<file path="src/rtl/vga_pkg.sv">
// VGA timing package: default 640x480@60 timing, colour-bar table and
// the region type shared by the horizontal and vertical decoders.
package vga_pkg;

   localparam int unsigned DEF_CLK_DIV  = 2;
   localparam int unsigned DEF_CNT_W    = 10;

   localparam int unsigned DEF_H_ACTIVE = 640;
   localparam int unsigned DEF_H_FP     = 16;
   localparam int unsigned DEF_H_SYNC   = 96;
   localparam int unsigned DEF_H_BP     = 48;

   localparam int unsigned DEF_V_ACTIVE = 480;
   localparam int unsigned DEF_V_FP     = 10;
   localparam int unsigned DEF_V_SYNC   = 2;
   localparam int unsigned DEF_V_BP     = 33;

   localparam int unsigned NUM_BARS     = 8;

   // Left-to-right bar order; index 0 is the leftmost bar.
   localparam logic [0:7][23:0] BAR_RGB = {
      24'hFFFFFF,
      24'hFFFF00,
      24'h00FFFF,
      24'h00FF00,
      24'hFF00FF,
      24'hFF0000,
      24'h0000FF,
      24'h000000
   };

   typedef enum logic [1:0] {
      ACTIVE,
      FP,
      SYNC,
      BP
   } region_t;

   function automatic region_t get_region(
      input int unsigned pos,
      input int unsigned act,
      input int unsigned fp,
      input int unsigned sync
   );
      if (pos < act)
         return ACTIVE;
      else if (pos < act + fp)
         return FP;
      else if (pos < act + fp + sync)
         return SYNC;
      else
         return BP;
   endfunction

endpackage

</file>
<file path="src/rtl/vga_ce_div.sv">
// Pixel clock-enable divider: one registered pix_ce every CLK_DIV clocks,
// phase held while en is low.
module vga_ce_div #(
   parameter int unsigned CLK_DIV = 2
) (
   input  logic clk,
   input  logic rst_n,
   input  logic en,
   output logic tick,
   output logic pix_ce
);

   localparam int unsigned DW =
      (CLK_DIV > 1) ? $clog2(CLK_DIV) : 1;
   localparam logic [DW-1:0] LAST = DW'(CLK_DIV - 1);

   logic [DW-1:0] div_cnt;

   // tick is the wrap cycle; the timing core advances on it so that
   // its registers change on the same edge that raises pix_ce.
   assign tick = en && (div_cnt == LAST);

   always_ff @(posedge clk or negedge rst_n) begin
      if (!rst_n) begin
         div_cnt <= '0;
         pix_ce  <= 1'b0;
      end else begin
         pix_ce <= tick;
         if (en)
            div_cnt <= tick ? '0 : div_cnt + 1'b1;
      end
   end

endmodule

</file>
<file path="src/rtl/vga_timing_gen.sv">
// Parametrised VGA timing generator on a single clock with pixel enable.
// Define VGA_TEST_PATTERN_EN to drive 8 colour bars on rgb_o.
module vga_timing_gen
   import vga_pkg::*;
#(
   parameter int unsigned CLK_DIV  = DEF_CLK_DIV,
   parameter int unsigned CNT_W    = DEF_CNT_W,
   parameter int unsigned H_ACTIVE = DEF_H_ACTIVE,
   parameter int unsigned H_FP     = DEF_H_FP,
   parameter int unsigned H_SYNC   = DEF_H_SYNC,
   parameter int unsigned H_BP     = DEF_H_BP,
   parameter int unsigned V_ACTIVE = DEF_V_ACTIVE,
   parameter int unsigned V_FP     = DEF_V_FP,
   parameter int unsigned V_SYNC   = DEF_V_SYNC,
   parameter int unsigned V_BP     = DEF_V_BP,
   parameter logic        H_POL    = 1'b0,
   parameter logic        V_POL    = 1'b0
) (
   input  logic             clk,
   input  logic             rstBtn,
   input  logic             en,
   output logic             pix_ce,
   output logic [CNT_W-1:0] x_o,
   output logic [CNT_W-1:0] y_o,
   output logic             hsync_o,
   output logic             vsync_o,
   output logic             blank_n_o,
   output logic             sync_n_o,
   output logic             line_start_o,
   output logic             frame_start_o,
   output logic [23:0]      rgb_o
);

   localparam int unsigned H_TOTAL =
      H_ACTIVE + H_FP + H_SYNC + H_BP;
   localparam int unsigned V_TOTAL =
      V_ACTIVE + V_FP + V_SYNC + V_BP;

   localparam logic [CNT_W-1:0] H_LAST = CNT_W'(H_TOTAL - 1);
   localparam logic [CNT_W-1:0] V_LAST = CNT_W'(V_TOTAL - 1);

   logic             tick;
   logic [CNT_W-1:0] x_nxt;
   logic [CNT_W-1:0] y_nxt;
   region_t          h_rgn;
   region_t          v_rgn;
   logic             blank_nxt;

   vga_ce_div #(
      .CLK_DIV (CLK_DIV)
   ) u_ce_div (
      .clk    (clk),
      .rst_n  (rstBtn),
      .en     (en),
      .tick   (tick),
      .pix_ce (pix_ce)
   );

   always_comb begin
      x_nxt = x_o + 1'b1;
      y_nxt = y_o;
      if (x_o == H_LAST) begin
         x_nxt = '0;
         y_nxt = (y_o == V_LAST) ? '0 : y_o + 1'b1;
      end
   end

   // Regions decode the next position so registered outputs line up
   // with the counters presented on the same cycle.
   assign h_rgn = get_region(32'(x_nxt), H_ACTIVE, H_FP, H_SYNC);
   assign v_rgn = get_region(32'(y_nxt), V_ACTIVE, V_FP, V_SYNC);

   assign blank_nxt = (h_rgn == ACTIVE) && (v_rgn == ACTIVE);

   assign sync_n_o = 1'b0;

   always_ff @(posedge clk or negedge rstBtn) begin
      if (!rstBtn) begin
         x_o           <= H_LAST;
         y_o           <= V_LAST;
         blank_n_o     <= 1'b0;
         hsync_o       <= ~H_POL;
         vsync_o       <= ~V_POL;
         line_start_o  <= 1'b0;
         frame_start_o <= 1'b0;
      end else begin
         line_start_o  <= 1'b0;
         frame_start_o <= 1'b0;
         if (tick) begin
            x_o           <= x_nxt;
            y_o           <= y_nxt;
            blank_n_o     <= blank_nxt;
            hsync_o       <= (h_rgn == SYNC) ? H_POL : ~H_POL;
            vsync_o       <= (v_rgn == SYNC) ? V_POL : ~V_POL;
            line_start_o  <= (x_nxt == '0);
            frame_start_o <= (x_nxt == '0) && (y_nxt == '0);
         end
      end
   end

`ifdef VGA_TEST_PATTERN_EN
   localparam int unsigned BAR_W =
      (H_ACTIVE >= NUM_BARS) ? H_ACTIVE / NUM_BARS : 1;

   logic [31:0] bar_q;
   logic [2:0]  bar_idx;
   logic [23:0] rgb_nxt;

   always_comb begin
      bar_q   = 32'(x_nxt) / BAR_W;
      bar_idx = (bar_q > 32'd7) ? 3'd7 : bar_q[2:0];
      rgb_nxt = blank_nxt ? BAR_RGB[bar_idx] : 24'h0;
   end

   always_ff @(posedge clk or negedge rstBtn) begin
      if (!rstBtn)
         rgb_o <= 24'h0;
      else if (tick)
         rgb_o <= rgb_nxt;
   end
`else
   assign rgb_o = 24'h0;
`endif

endmodule

</file>
<file path="config.mk">
export PLATFORM = asap7
export DESIGN_NAME = vga_timing_gen
export DESIGN_NICKNAME = d
export VERILOG_FILES = /design/src/rtl/vga_pkg.sv /design/src/rtl/vga_ce_div.sv /design/src/rtl/vga_timing_gen.sv
export SDC_FILE = /design/constraint.sdc
export NUM_CORES = 1
export LEC_CHECK = 0
export BUFFER_PORTS_ARGS = -buffer_cell BUFx2_ASAP7_75t_R
export CAP_MARGIN = 10
export CORE_ASPECT_RATIO = 1.4
export CORE_MARGIN = 1
export CORE_UTILIZATION = 33
export CORNER = TC
export CTS_BUF_LIST = BUFx4_ASAP7_75t_R BUFx8_ASAP7_75t_R
export CTS_CLUSTER_DIAMETER = 8
export DETAILED_ROUTE_END_ITERATION = 10
export GPL_TIMING_DRIVEN = 0
export PLACE_DENSITY = 0.61
export SYNTH_ARGS = -nofsm -noshare
export SYNTH_HDL_FRONTEND = slang
export SYNTH_SLANG_ARGS = --single-unit
</file>
<file path="constraint.sdc">
# times in ps, capacitances in fF
create_clock -name clk -period 430 [get_ports clk]
set_input_delay 0 -clock clk [delete_from_list [all_inputs] [get_ports clk]]
set_output_delay 0 -clock clk [all_outputs]
set_load 10 [all_outputs]
</file>
# After elaboration in Yosys (flattened, before gate mapping)

Index checks and enable logic that the tools add are counted.

Bits in registers: 27
Latch bits: 0
Memory bits (writable): 0
ROM bits: 0
Input bits: 3
Output and inout bits: 51
Logic and storage cells: 43
Memories kept: 0

Add/subtract/negate cells: 3
Multipliers: 0
Div/mod/pow operators: 0
$lt $le $gt $ge: 6
Equality and inequality tests: 4
Shift-type cells: 0
Mux-type cells: 14
Bitwise logic cells: 0
Reduce and logical (&&, ||, !) cells: 7

Operators with widths:

| cell                    | number |
|---|---|
| $lt A10 B10 Y1 const B  | 3 |
| $lt A10 B9 Y1 const B   | 3 |
| $mux W10                | 3 |
| $add A10 B1 Y10 const B | 2 |
| $eq A10 B10 Y1 const B  | 2 |
| $logic_not A10 Y1       | 2 |
| $mux W2                 | 4 |
| $mux W1                 | 7 |
| $eq A2 B2 Y1 const B    | 2 |
| $logic_not A2 Y1        | 2 |
| $logic_and A1 B1 Y1     | 3 |
| $add A1 B1 Y1 const B   | 1 |

# Depth between registers and ports, before layout

Gate-level depths: netlist of run 1.

Depth after elaboration: 9
Depth in mapped cells: 8
Gate-level depth less buffers: 6

# Hierarchy

From an unflattened synthesis of run 1, not the netlist that was laid out.

Cell total of the unflattened synthesis: 210
Area total of the unflattened synthesis: 27.454 um^2

Modules (own cells, without submodules):

| module         | instances | cells each | area an instance (um^2) | seq. area each (um^2) |
|---|---|---|---|---|
| vga_timing_gen | 1         | 203        | 26.229                  | 9.477 |
| vga_ce_div     | 1         | 7          | 1.225                   | 0.758 |

# Least setup slack after synthesis of run 1

OpenSTA, ideal clock, no wires.

Path kind: reg2reg
Start: register x_o[4]
End: register frame_start_o
Library setup time: 21.7 ps
Arrival time: 337.9 ps
Data required time: 408.3 ps
Setup slack: 70.3 ps
Stages on the path, launching flop included: 8
Buffers on the path: 1
Clock period less this slack: 359.7 ps
Cell sequence: DFFASRHQNx1 > OR5x1 > BUFx3 > OR4x1 > OR5x1 > XNOR2x1 > AOI21x1 > AND4x2

Longest elaborated chain between the ends: 5
Elaborated cells between the ends (all ways): 8
Classes of those cells: add/sub (1); eq/ne (1); mux (3); reduce/logical (3)

Ends and longest elaborated chain:

| item                                              | RTL line                                   | RTL |
|---|---|---|
| start, declared                                   | vga_timing_gen.sv:23                       | `output logic [CNT_W-1:0] x_o,` |
| start signal, assigned                            | vga_timing_gen.sv:90                       | `x_o <= x_nxt;` |
| $add A10 B1 Y10 or $eq A10 B10 Y1 (tied branches) | vga_timing_gen.sv:60, vga_timing_gen.sv:62 |  |
| $mux W10                                          | vga_timing_gen.sv:62                       | `if (x_o == H_LAST) begin` |
| $logic_not A10 Y1                                 | vga_timing_gen.sv:96                       | `frame_start_o <= (x_nxt == '0) && (y_nxt == '0);` |
| $logic_and A1 B1 Y1 *                             | vga_timing_gen.sv:96                       |  |
| $mux W1 *                                         | vga_timing_gen.sv:89                       | `if (tick) begin` |
| end signal, assigned                              | vga_timing_gen.sv:96                       |  |
| end, declared                                     | vga_timing_gen.sv:30                       | `output logic frame_start_o,` |

Mark *: on every way between the ends. The rest lies on a longest branch, timed or not.
A chain may end at the register's enable or synchronous reset.

# Final worst setup path of run 1

Ends and elaborated chain as after synthesis.

==> flow_summary_export.csv, run 1 <==
group,metric,value,unit
sta,setup_ws,44.8,ps
final_layout,final_common_cell,"BUFx2",
synthesis,yosysTopAreaCellShare,39.9,%
pwr,p_sw,152,µW
pwr,p_per_area,9210,nW/µm²
sta,period_needed,385,ps
clocking,cts_tree,"built",
clocking,insertion_delay,55,ps
flow_run,drv_cap,0,
clocking,numCtsBuffers,3,
synthesis,avgSynthCellArea,0.128,µm²
synthesis,synthCells,201,
die,die_w,9.45,µm
sta,relSlewSlack,73.7,%
die,initial_core_util,33.8,%
route,routedWlPerCell,1.42,µm
synthesis,ys_top_cells_by_area,"DFFASRHQNx1, BUFx2, XNOR2x2",
min_path,hold_path.class,"in -> async",
pwr,clockPowerShare,12.9,%
placed_design,post-dp-hpwl,401,µm
pwr,p_int,151,µW
final_layout,num-nets-final,293,
route,drt_iter0_markers,34,
grt,grt_pass1_wl,848,µm
final_layout,fillCellCount,437,
grt,grt_max_degree,16,
route,drcViolationCount,0,
route,wl_m4,43,µm
clocking,clock_path_buffers,2,
route,postRouteWirelength,520,µm
sta,rsz0062_at_grt,"false",
clocking,root_buffer,"BUFx4",
clocking,ctsResizeCount,0,
sta,final_hold_viol_count,0,
critical_path,cp-end-kind,"register",
synthesis,syn_area,25.7,µm²
synthesis,ys_warn_count,1,
die,core_area,75.9,µm²
pwr,seq_power_share,32.2,%
pwr,finalPower,304,µW
clocking,htreeDepth,1,
sta,slew_violations,0,
critical_path,crit_fanout,10,
sta,fin_worst_skew,3.08,ps
final_layout,area_delta_synth_final,28.4,%
synthesis,synth_cell_type_count,30,
pwr,p_sw_share,50.2,%
placed_design,placed_area,32.1,µm²
sta,setup_viol,0,
placed_design,port_buffers,28,
pwr,peakVddDrop,0.00202,V
pwr,p_comb_share,54.8,%
final_layout,drive_above_1_share,37.4,%
critical_path,critPathArrivalTime,424,ps
route,vias,1918,
die,dieArea,118,µm²
sta,finalCritPeriodShare,89.6,%
die,pin_count,54,
synthesis,ys_seq_area_share,39.9,%
sta,final.setup.tns,0,ps
clocking,cts.sinks,27,
critical_path,critPathLaunchType,"register",
die,row_count,38,
clocking,cts_setup_buffers,0,
sta,fmax,2.60,GHz
route,route.m3.wl,265,µm
critical_path,critical_path_class,"reg -> reg",
route,vias_per_cell,5.25,
die,die_y,12.4,µm
synthesis,synth_largest_area_cell,"DFFASRHQNx1",
placed_design,dpl_worst_slack,47.8,ps
final_layout,final_area,33.0,µm²
route,drt-m2-wl,182,µm
grt,grt_pass1_vias,1846,
route,drt-pass1-iter-count,3,
synthesis,synth-seq-cells,27,
grt,grt.overflow.total,0,
clocking,clk_pin_slew,28,ps
final_layout,final_cell_mix,"BUFx2, INVx1, DFFASRHQNx1, TIEHIx1, TIELOx1",
route,ant_nets,0,
placed_design,gp_congestion,0.541,
grt,grt_usage,5.64,%
final_layout,antennaDiodeCount,0,
run_status,outcome,"complete, no violations",
critical_path,required,469,ps
pwr,leakage,0.0268,µW
sta,tightest_slew,84.0,ps
-- metal layers --
| layer | share of wire, % | vias to the layer above | GRT usage [%] |
|---|---|---|---|
| M1 | - | 758 | - |
| M7 | 0 | - | 0 |
| M4 | 8.3 | 31 | 1.94 |
| M6 | 0 | 0 | 0 |
| M3 | 51 | 103 | 12.2 |
| M2 | 35 | 1026 | 11.1 |
| M5 | 5.4 | 0 | 2.29 |
-- metrics by stage --
step	hold slack, ps	util, %	std cells
after detailed placement	28.1	42.3	355
after global placement	27.7	42.3	355
after CTS	4.27	43.4	365
after global routing	4.47	43.4	365
final	4.12	43.4	365
after floorplan	-26.7	-	251
-- Yosys cell counts, drive strengths merged --
| master | instances |
|---|---|
| AND3 | 5 |
| NOR2 | 7 |
| AOI21 | 6 |
| AND4 | 3 |
| OR2 | 8 |
| AOI22 | 1 |
| AO221 | 1 |
| INV | 30 |
| DFFASRHQN | 27 |
| BUF | 33 |
| AND5 | 1 |
| AO21 | 7 |
| OR3 | 12 |
| AOI221 | 1 |
| XNOR2 | 11 |
| OA21 | 7 |
| OR4 | 8 |
| AO22 | 1 |
| OA211 | 1 |
| AND2 | 10 |
| NAND2 | 7 |
| AO32 | 1 |
| TIELO | 1 |
| AOI211 | 2 |
| TIEHI | 1 |
| OAI21 | 5 |
| OR5 | 4 |
-- power by group through the flow --
stage               Combinational, µW  Clock [µW]  Sequential [µW]
detailed placement                166           0              100
floorplan                         141           0             97.7
CTS                               167        40.4             98.0
global placement                  166           0             99.9
finish                            167        39.3             97.9
global route                      172        42.1             99.3
-- final timing paths --
| path | end | depth (start not counted) | from | slack [ps] |
|---|---|---|---|---|
| max | frame_start_o | 8 | x_o[4] | 45 |
| min | vsync_o | 4 | rstBtn | 4 |
| max reg2reg | frame_start_o | 8 | x_o[4] | 45 |
| min reg2reg | vsync_o | 1 | vsync_o | 56 |
| max in group asynchronous | y_o[4] | 5 | rstBtn | 351 |
| min in group clk | u_ce_div.div_cnt | 4 | en | 5 |
-- registers in the layout (all words and copies together), names as in the netlist --
| signal | cells |
|---|---|
| u_ce_div.div_cnt | 1 |
| line_start_o | 1 |
| blank_n_o | 1 |
| u_ce_div.pix_ce | 1 |
| x_o | 10 |
| frame_start_o | 1 |
| hsync_o | 1 |
| vsync_o | 1 |
| y_o | 10 |
-- worst max-delay path, stage by stage (launching register included) --
cell and delay, ps:
DFFASRHQNx1 84, OR5x1 53, BUFx3 26, OR4x1 54
BUFx3 38, OAI21x1 16, AO22x1 29, AND3x1 32
AND4x2 35
-- timing repair --
action                                  4_1_cts  5_1_grt
endpoints found under the setup margin        0        0
hold buffers                                  6        0
hold endpoints to repair                     28        0
-- area by class of cell --
type / count / area [µm²] / area share, %
Multi-Input combinational cell: 109 / 11.6 / 35.2
Sequential cell: 27 / 10.2 / 31.0
Timing Repair Buffer: 34 / 2.48 / 7.52
Tie cell: 52 / 2.27 / 6.90
Clock buffer: 4 / 0.408 / 1.24
Inverter: 30 / 1.31 / 3.98
Buffer: 33 / 2.43 / 7.39
Tap cell: 76 / 2.22 / 6.72
-- logic make-up after synthesis --
group	count (synthesis)	synth area share, %
compound gates	33	14.9
xor+xnor	11	6.93
buf+inv	63	14.6
flops	27	39.9
other cells	2	0.341
simple gates	65	23.4
Note: power is estimated with default switching activity, not from simulation.
==> run 2: changes to the inputs <==
Settings changed: ABC_AREA set to 1, CORE_MARGIN 1 to 2.5, CORE_UTILIZATION 33 to 55, PLACE_DENSITY 0.61 to 0.86.
==> run 2 against run 1 <==
Via count up 17%. Largest power group unchanged. Non-clock buffer count up 2. Critical endpoint unchanged. Sequential cell count unchanged. Highest routed layer unchanged.
==> flow_summary_export.csv, run 2 <==
group,metric,value,unit
clocking,numCtsBuffers,3,
die,die_w,11.6,µm
sta,fin_worst_skew,3.56,ps
final_layout,largestRegisters,"x_o: 10 flops, y_o: 10 flops",
flow_run,drv_cap,0,
die,initial_core_util,57.6,%
synthesis,synth_common_cells,"NOR2x1, INVx1, BUFx2",
sta,final_hold_viol_count,0,
sta,rsz0062_at_grt,"false",
die,die_y,14.2,µm
clocking,insertion_delay,55,ps
synthesis,synth_most_common_cell,"NOR2x1",
sta,tightest_slew,85.0,ps
critical_path,cp-end-kind,"register",
sta,finalCritPeriodShare,72.9,%
die,row_count,33,
clocking,root_buffer,"BUFx4",
placed_design,gp_congestion,0.508,
grt,grt.overflow.total,0,
placed_design,post-dp-hpwl,576,µm
die,pin_count,54,
synthesis,ys_top_cells_by_area,"DFFASRHQNx1, NOR2x1, BUFx2",
die,core_area,58.2,µm²
pwr,peakVddDrop,0.00292,V
final_layout,num-nets-final,356,
critical_path,crit_chain,"NOR2x2, NAND3x2, NOR2x2, NAND2x1, NOR2x1, XOR2x2, NOR2x1, NAND2x1, NOR2x2",
final_layout,final_util,69.6,%
grt,grt_usage,5.19,%
clocking,clock_path_buffers,2,
synthesis,avgSynthCellArea,0.127,µm²
final_layout,antennaDiodeCount,0,
final_layout,final_cell_mix,"BUFx2, NOR2x1, INVx1, DFFASRHQNx1, TIEHIx1",
route,drcViolationCount,0,
sta,final.setup.tns,0,ps
route,ant_nets,0,
final_layout,drive_above_1_share,33.8,%
critical_path,cp_slowest_cell,"DFFASRHQNx1",
sta,period_needed,313,ps
synthesis,synthCells,264,
run_status,outcome,"complete, no violations",
route,vias,2241,
critical_path,crit_fanout,8,
route,drt-pass1-iter-count,2,
clocking,cts_tree,"built",
final_layout,final_common_cell,"BUFx2",
route,routedWlPerCell,1.66,µm
pwr,p_per_area,14600,nW/µm²
sta,fmax,3.19,GHz
synthesis,yosysTopAreaCellShare,30.5,%
min_path,hold_path.class,"in -> reg",
sta,relSlewSlack,73.4,%
route,vias_per_cell,5.36,
die,dieArea,165,µm²
critical_path,critPathMaxStageDelay,86,ps
synthesis,ys_warn_count,1,
critical_path,required,482,ps
pwr,leakage,0.0324,µW
synthesis,synth_cell_type_count,32,
clocking,htreeDepth,1,
critical_path,critPathLaunchType,"register",
grt,grt_pass1_vias,2223,
synthesis,synth_flop_cell,"DFFASRHQNx1",
synthesis,async_flop_share,100,%
synthesis,synth_largest_area_cell,"DFFASRHQNx1",
clocking,cts.sinks,27,
critical_path,cp_common_cell,"NOR2x2",
synthesis,ys_seq_area_share,30.5,%
grt,grt_pass1_wl,1100,µm
placed_design,port_buffers,28,
grt,grt_max_degree,16,
route,postRouteWirelength,692,µm
final_layout,fillCellCount,337,
critical_path,critical_path_class,"reg -> reg",
sta,setup_viol,0,
final_layout,area_delta_synth_final,20.7,%
route,drt_iter0_markers,57,
synthesis,synth-seq-cells,27,
synthesis,syn_area,33.5,µm²
sta,slew_violations,0,
critical_path,critPathArrivalTime,365,ps
clocking,clk_pin_slew,29,ps
-- run 2: changes by cell type after synthesis, sizes merged, moves of 11 or more --
cell / previous run / this run
INV: 30 / 42
OR3: 12 / 0
AO21: 7 / 18
NOR2: 7 / 48
NAND3: 0 / 12
NAND2: 7 / 29
-- run 2: repair_timing --
item                      CTS  global route
gates resized for setup     0             0
hold endpoints to repair   30             0
hold buffers                6             0
setup buffers               0             0
-- run 2: worst max-delay path: cells and delay by family (launching register included) --
kind	cells	cell delay, ps
and+or+nand+nor	8	182
xor gates and xnor gates	1	40
DFF	1	86
-- run 2: power breakdown --
part	internal (µW)	switching, µW	total (µW)
Clock	13.4	22.7	36.1
Sequential	104	30.5	134
Combinational	142	280	421
-- run 2: layout make-up --
class,count,area (µm²),share of cell area [%]
clock inverters,1,0.0583,0.144
well taps,66,1.92,4.75
repair buffers,34,2.48,6.12
flip-flops and latches,27,10.2,25.3
plain buffers,35,3.16,7.81
tie cells,52,2.27,5.62
clock buffers,3,0.306,0.756
inverters,42,2.13,5.26
multi-input cells,158,17.9,44.3
-- run 2: routing by layer --
metal / routed length [µm] / share of wire, % / track usage [%] / vias up
M7: 0 / 0 / 0 / -
M6: 0 / 0 / 0 / 0
M5: 27 / 3.9 / 1.22 / 0
M4: 78 / 11 / 2.42 / 29
M3: 379 / 55 / 12.4 / 103
M2: 207 / 30 / 8.87 / 1209
M1: - / - / - / 900
-- run 2: worst paths after layout --
kind	end	cells after the start	slack (ps)	from
worst max register to register	frame_start_o	9	117	x_o[9]
max in group asynchronous	blank_n_o	5	348	rstBtn
worst max-delay path	frame_start_o	9	117	x_o[9]
min in group asynchronous	hsync_o	4	5	rstBtn
worst min-delay path	blank_n_o	5	5	en
worst min register to register	hsync_o	1	58	hsync_o
-- run 2: cell families after synthesis --
kind of cell	synth area share (%)
simple gates	35.7
buf+inv	15.8
compound gates	12.5
flops	30.5
xor+xnor	5.26
other cells	0.261
-- run 2: stage by stage --
step,setup WS [ps],hold WS [ps],total power [µW],instance area (µm²),cells
CTS,115,4.05,595,40.5,418
global route,103,3.34,615,40.5,418
detailed placement,120,27.5,559,39.7,408
global placement,123,27.1,554,39.7,408
finish,117,4.81,592,40.5,418
floorplan,132,-26.7,501,35.7,314
==> run 3: changes to the inputs <==
Clock period 430 ps to 300 ps, I/O delays scaled along.
==> run 3 against run 2 <==
Worst setup slack lost 110 ps. Global-route usage grew 0.13 points. Non-clock buffer count grew 14. Register-to-register slack lost 110 ps. Maximum frequency grew 8.5%. Via count grew 2.5%. Critical endpoint is now vsync_o. Wire length grew 3.5%. Clock power grew 43%. Combinational power grew 52%. Sequential share of layout area shrank 1.0 points. Hold slack lost 0.31 ps. Largest cell class unchanged. Largest power group unchanged. Design area grew 4.1%.
==> flow_summary_export.csv, run 3 (synthesized netlist as in run 2, its figures left out) <==
group,metric,value,unit
critical_path,critPathCapture,"vsync_o",
route,routedWlPerCell,1.66,µm
final_layout,fillCellCount,325,
pwr,p_comb_share,72.9,%
flow_run,drv_cap,0,
final_layout,antennaDiodeCount,0,
final_layout,final_util,72.4,%
route,ant_nets,0,
sta,fin_worst_skew,4.31,ps
route,postRouteWirelength,716,µm
final_layout,final_common_cell,"BUFx2",
clocking,root_buffer,"BUFx4",
die,die_y,14.2,µm
critical_path,cp_slowest_cell,"DFFASRHQNx1",
critical_path,critPathMaxStageDelay,73,ps
placed_design,placed_area,39.7,µm²
placed_design,dp.cells,408,
sta,fmax,3.46,GHz
clocking,cts.sinks,27,
critical_path,cp_common_cell,"NOR2x1",
die,core_area,58.2,µm²
min_path,hold_path.class,"in -> reg",
pwr,p_int,389,µW
die,row_count,33,
final_layout,final_area,42.2,µm²
placed_design,port_buffers,28,
clocking,htreeDepth,1,
critical_path,startpoint,"x_o[2]",
clocking,insertion_delay,56,ps
critical_path,r2r_end,"vsync_o",
die,initial_core_util,57.6,%
sta,tightest_slew,86.5,ps
sta,slew_violations,0,
clocking,clock_path_buffers,2,
final_layout,num-nets-final,370,
route,vias_per_cell,5.31,
route,drt-pass1-iter-count,2,
sta,final_hold_viol_count,0,
critical_path,cp_num_cells,10,
route,drcViolationCount,0,
pwr,peakVddDrop,0.00434,V
final_layout,final_cell_count_no_fill,432,
sta,finalCritPeriodShare,96.3,%
pwr,seq_power_share,21.2,%
grt,grt_max_degree,16,
clocking,clk_pin_slew,30,ps
critical_path,cp-end-kind,"register",
sta,hold_ws,4.50,ps
clocking,cts_tree,"built",
critical_path,r2r-start,"x_o[2]",
critical_path,critPathLaunchType,"register",
critical_path,critPathArrivalTime,330,ps
die,die_w,11.6,µm
grt,grt_pass1_vias,2274,
sta,setup_viol,0,
pwr,p_per_area,20800,nW/µm²
critical_path,ff2ff_path_depth,10,
critical_path,critical_path_class,"reg -> reg",
route,route.m3.wl,400,µm
critical_path,rrSetupSlack,11,ps
run_status,outcome,"complete, no violations",
die,pin_count,54,
pwr,p_sw,488,µW
final_layout,largestRegisters,"x_o: 10 flops, y_o: 10 flops",
sta,relSlewSlack,73.0,%
pwr,p_sw_share,55.6,%
pwr,leakage,0.0351,µW
route,drt-m2-wl,208,µm
route,drt_iter0_markers,63,
critical_path,required,341,ps
grt,grt.overflow.total,0,
grt,grt_pass1_wl,1130,µm
pwr,clockPowerShare,5.9,%
final_layout,drive_above_1_share,37.4,%
grt,grt_usage,5.32,%
die,dieArea,165,µm²
route,vias,2296,
critical_path,crit_chain,"NOR2x2, NAND2x2, INVx2, NAND3x2, NOR2x1, NOR2x1, AOI21x1, INVx1, NOR2x1, AOI21x1",
pwr,finalPower,876,µW
sta,period_needed,289,ps
final_layout,area_delta_synth_final,25.7,%
clocking,numCtsBuffers,3,
critical_path,worst-path-buf-inv,2,
critical_path,crit_fanout,7,
critical_path,cp_top_family,"simple AND/OR/NAND/NOR gates",
placed_design,gp_congestion,0.508,
final_layout,final_cell_mix,"BUFx2, NOR2x1, INVx1, DFFASRHQNx1, TIEHIx1",
sta,rsz0062_at_grt,"true",
route,wl_m4,79,µm
placed_design,post-dp-hpwl,576,µm
==> run 3: how the worst min path moves through the flow <==
stage | cells after the start | endpoint | startpoint | slack (ps)
5_1_grt | 5 | blank_n_o | en | 4
3_5_place_dp | 1 | y_o[6] | rstBtn | 28
3_3_place_gp | 1 | u_ce_div.pix_ce | rstBtn | 27
2_1_floorplan | 0 | hsync_o | rstBtn | -27
4_1_cts | 5 | blank_n_o | en | 4
6_report | 5 | blank_n_o | en | 4
==> run 3: stage by stage <==
stage | TNS [ps] | worst slack, ps
after global placement | -8.54 | -7.35
final | 0 | 11.2
after detailed placement | -15.8 | -9.74
after global routing | -1.21 | -1.21
after floorplan | 0 | 1.99
after CTS | 0 | 0.419
==> run 3: what timing repair did <==
action                     in CTS  in global routing
hold endpoints to repair       30                  0
cloned                          0                  0
resized for setup               0                  4
pin swaps                       0                  5
hold buffers                    6                  0
setup endpoints to repair       3                  3
setup buffers                   8                  6
==> run 3: tightest hold or removal path: stages <==
cell and delay, ps:
BUFx2 13, BUFx2 18, BUFx2 19, AO21x1 20
OAI21x1 8
==> run 3: layout make-up <==
type	count	area, µm²	share of cell area (%)
tie cells	52	2.27	5.39
multi-input cells	158	18.3	43.4
plain buffers	35	3.16	7.50
inverters	42	2.13	5.05
clock inverters	1	0.0583	0.138
clock buffers	3	0.306	0.726
well taps	66	1.92	4.56
flip-flops and latches	27	10.2	24.3
repair buffers	48	3.76	8.92
==> run 3: power by group through the flow <==
stage	clock network (µW)	logic (µW)	registers, µW
after detailed placement	0	604	196
final	51.8	639	186
after floorplan	0	527	191
after global routing	55.6	666	189
after CTS	52.2	634	185
after global placement	0	600	195
==> run 3: per-layer routing <==
metal | GRT usage, % | part of all wire (%) | vias to the layer above
M4 | 2.42 | 11 | 31
M5 | 1.22 | 3.8 | 0
M3 | 12.9 | 56 | 125
M6 | 0 | 0 | 0
M7 | 0 | 0 | -
M1 | - | - | 925
M2 | 9.02 | 29 | 1215
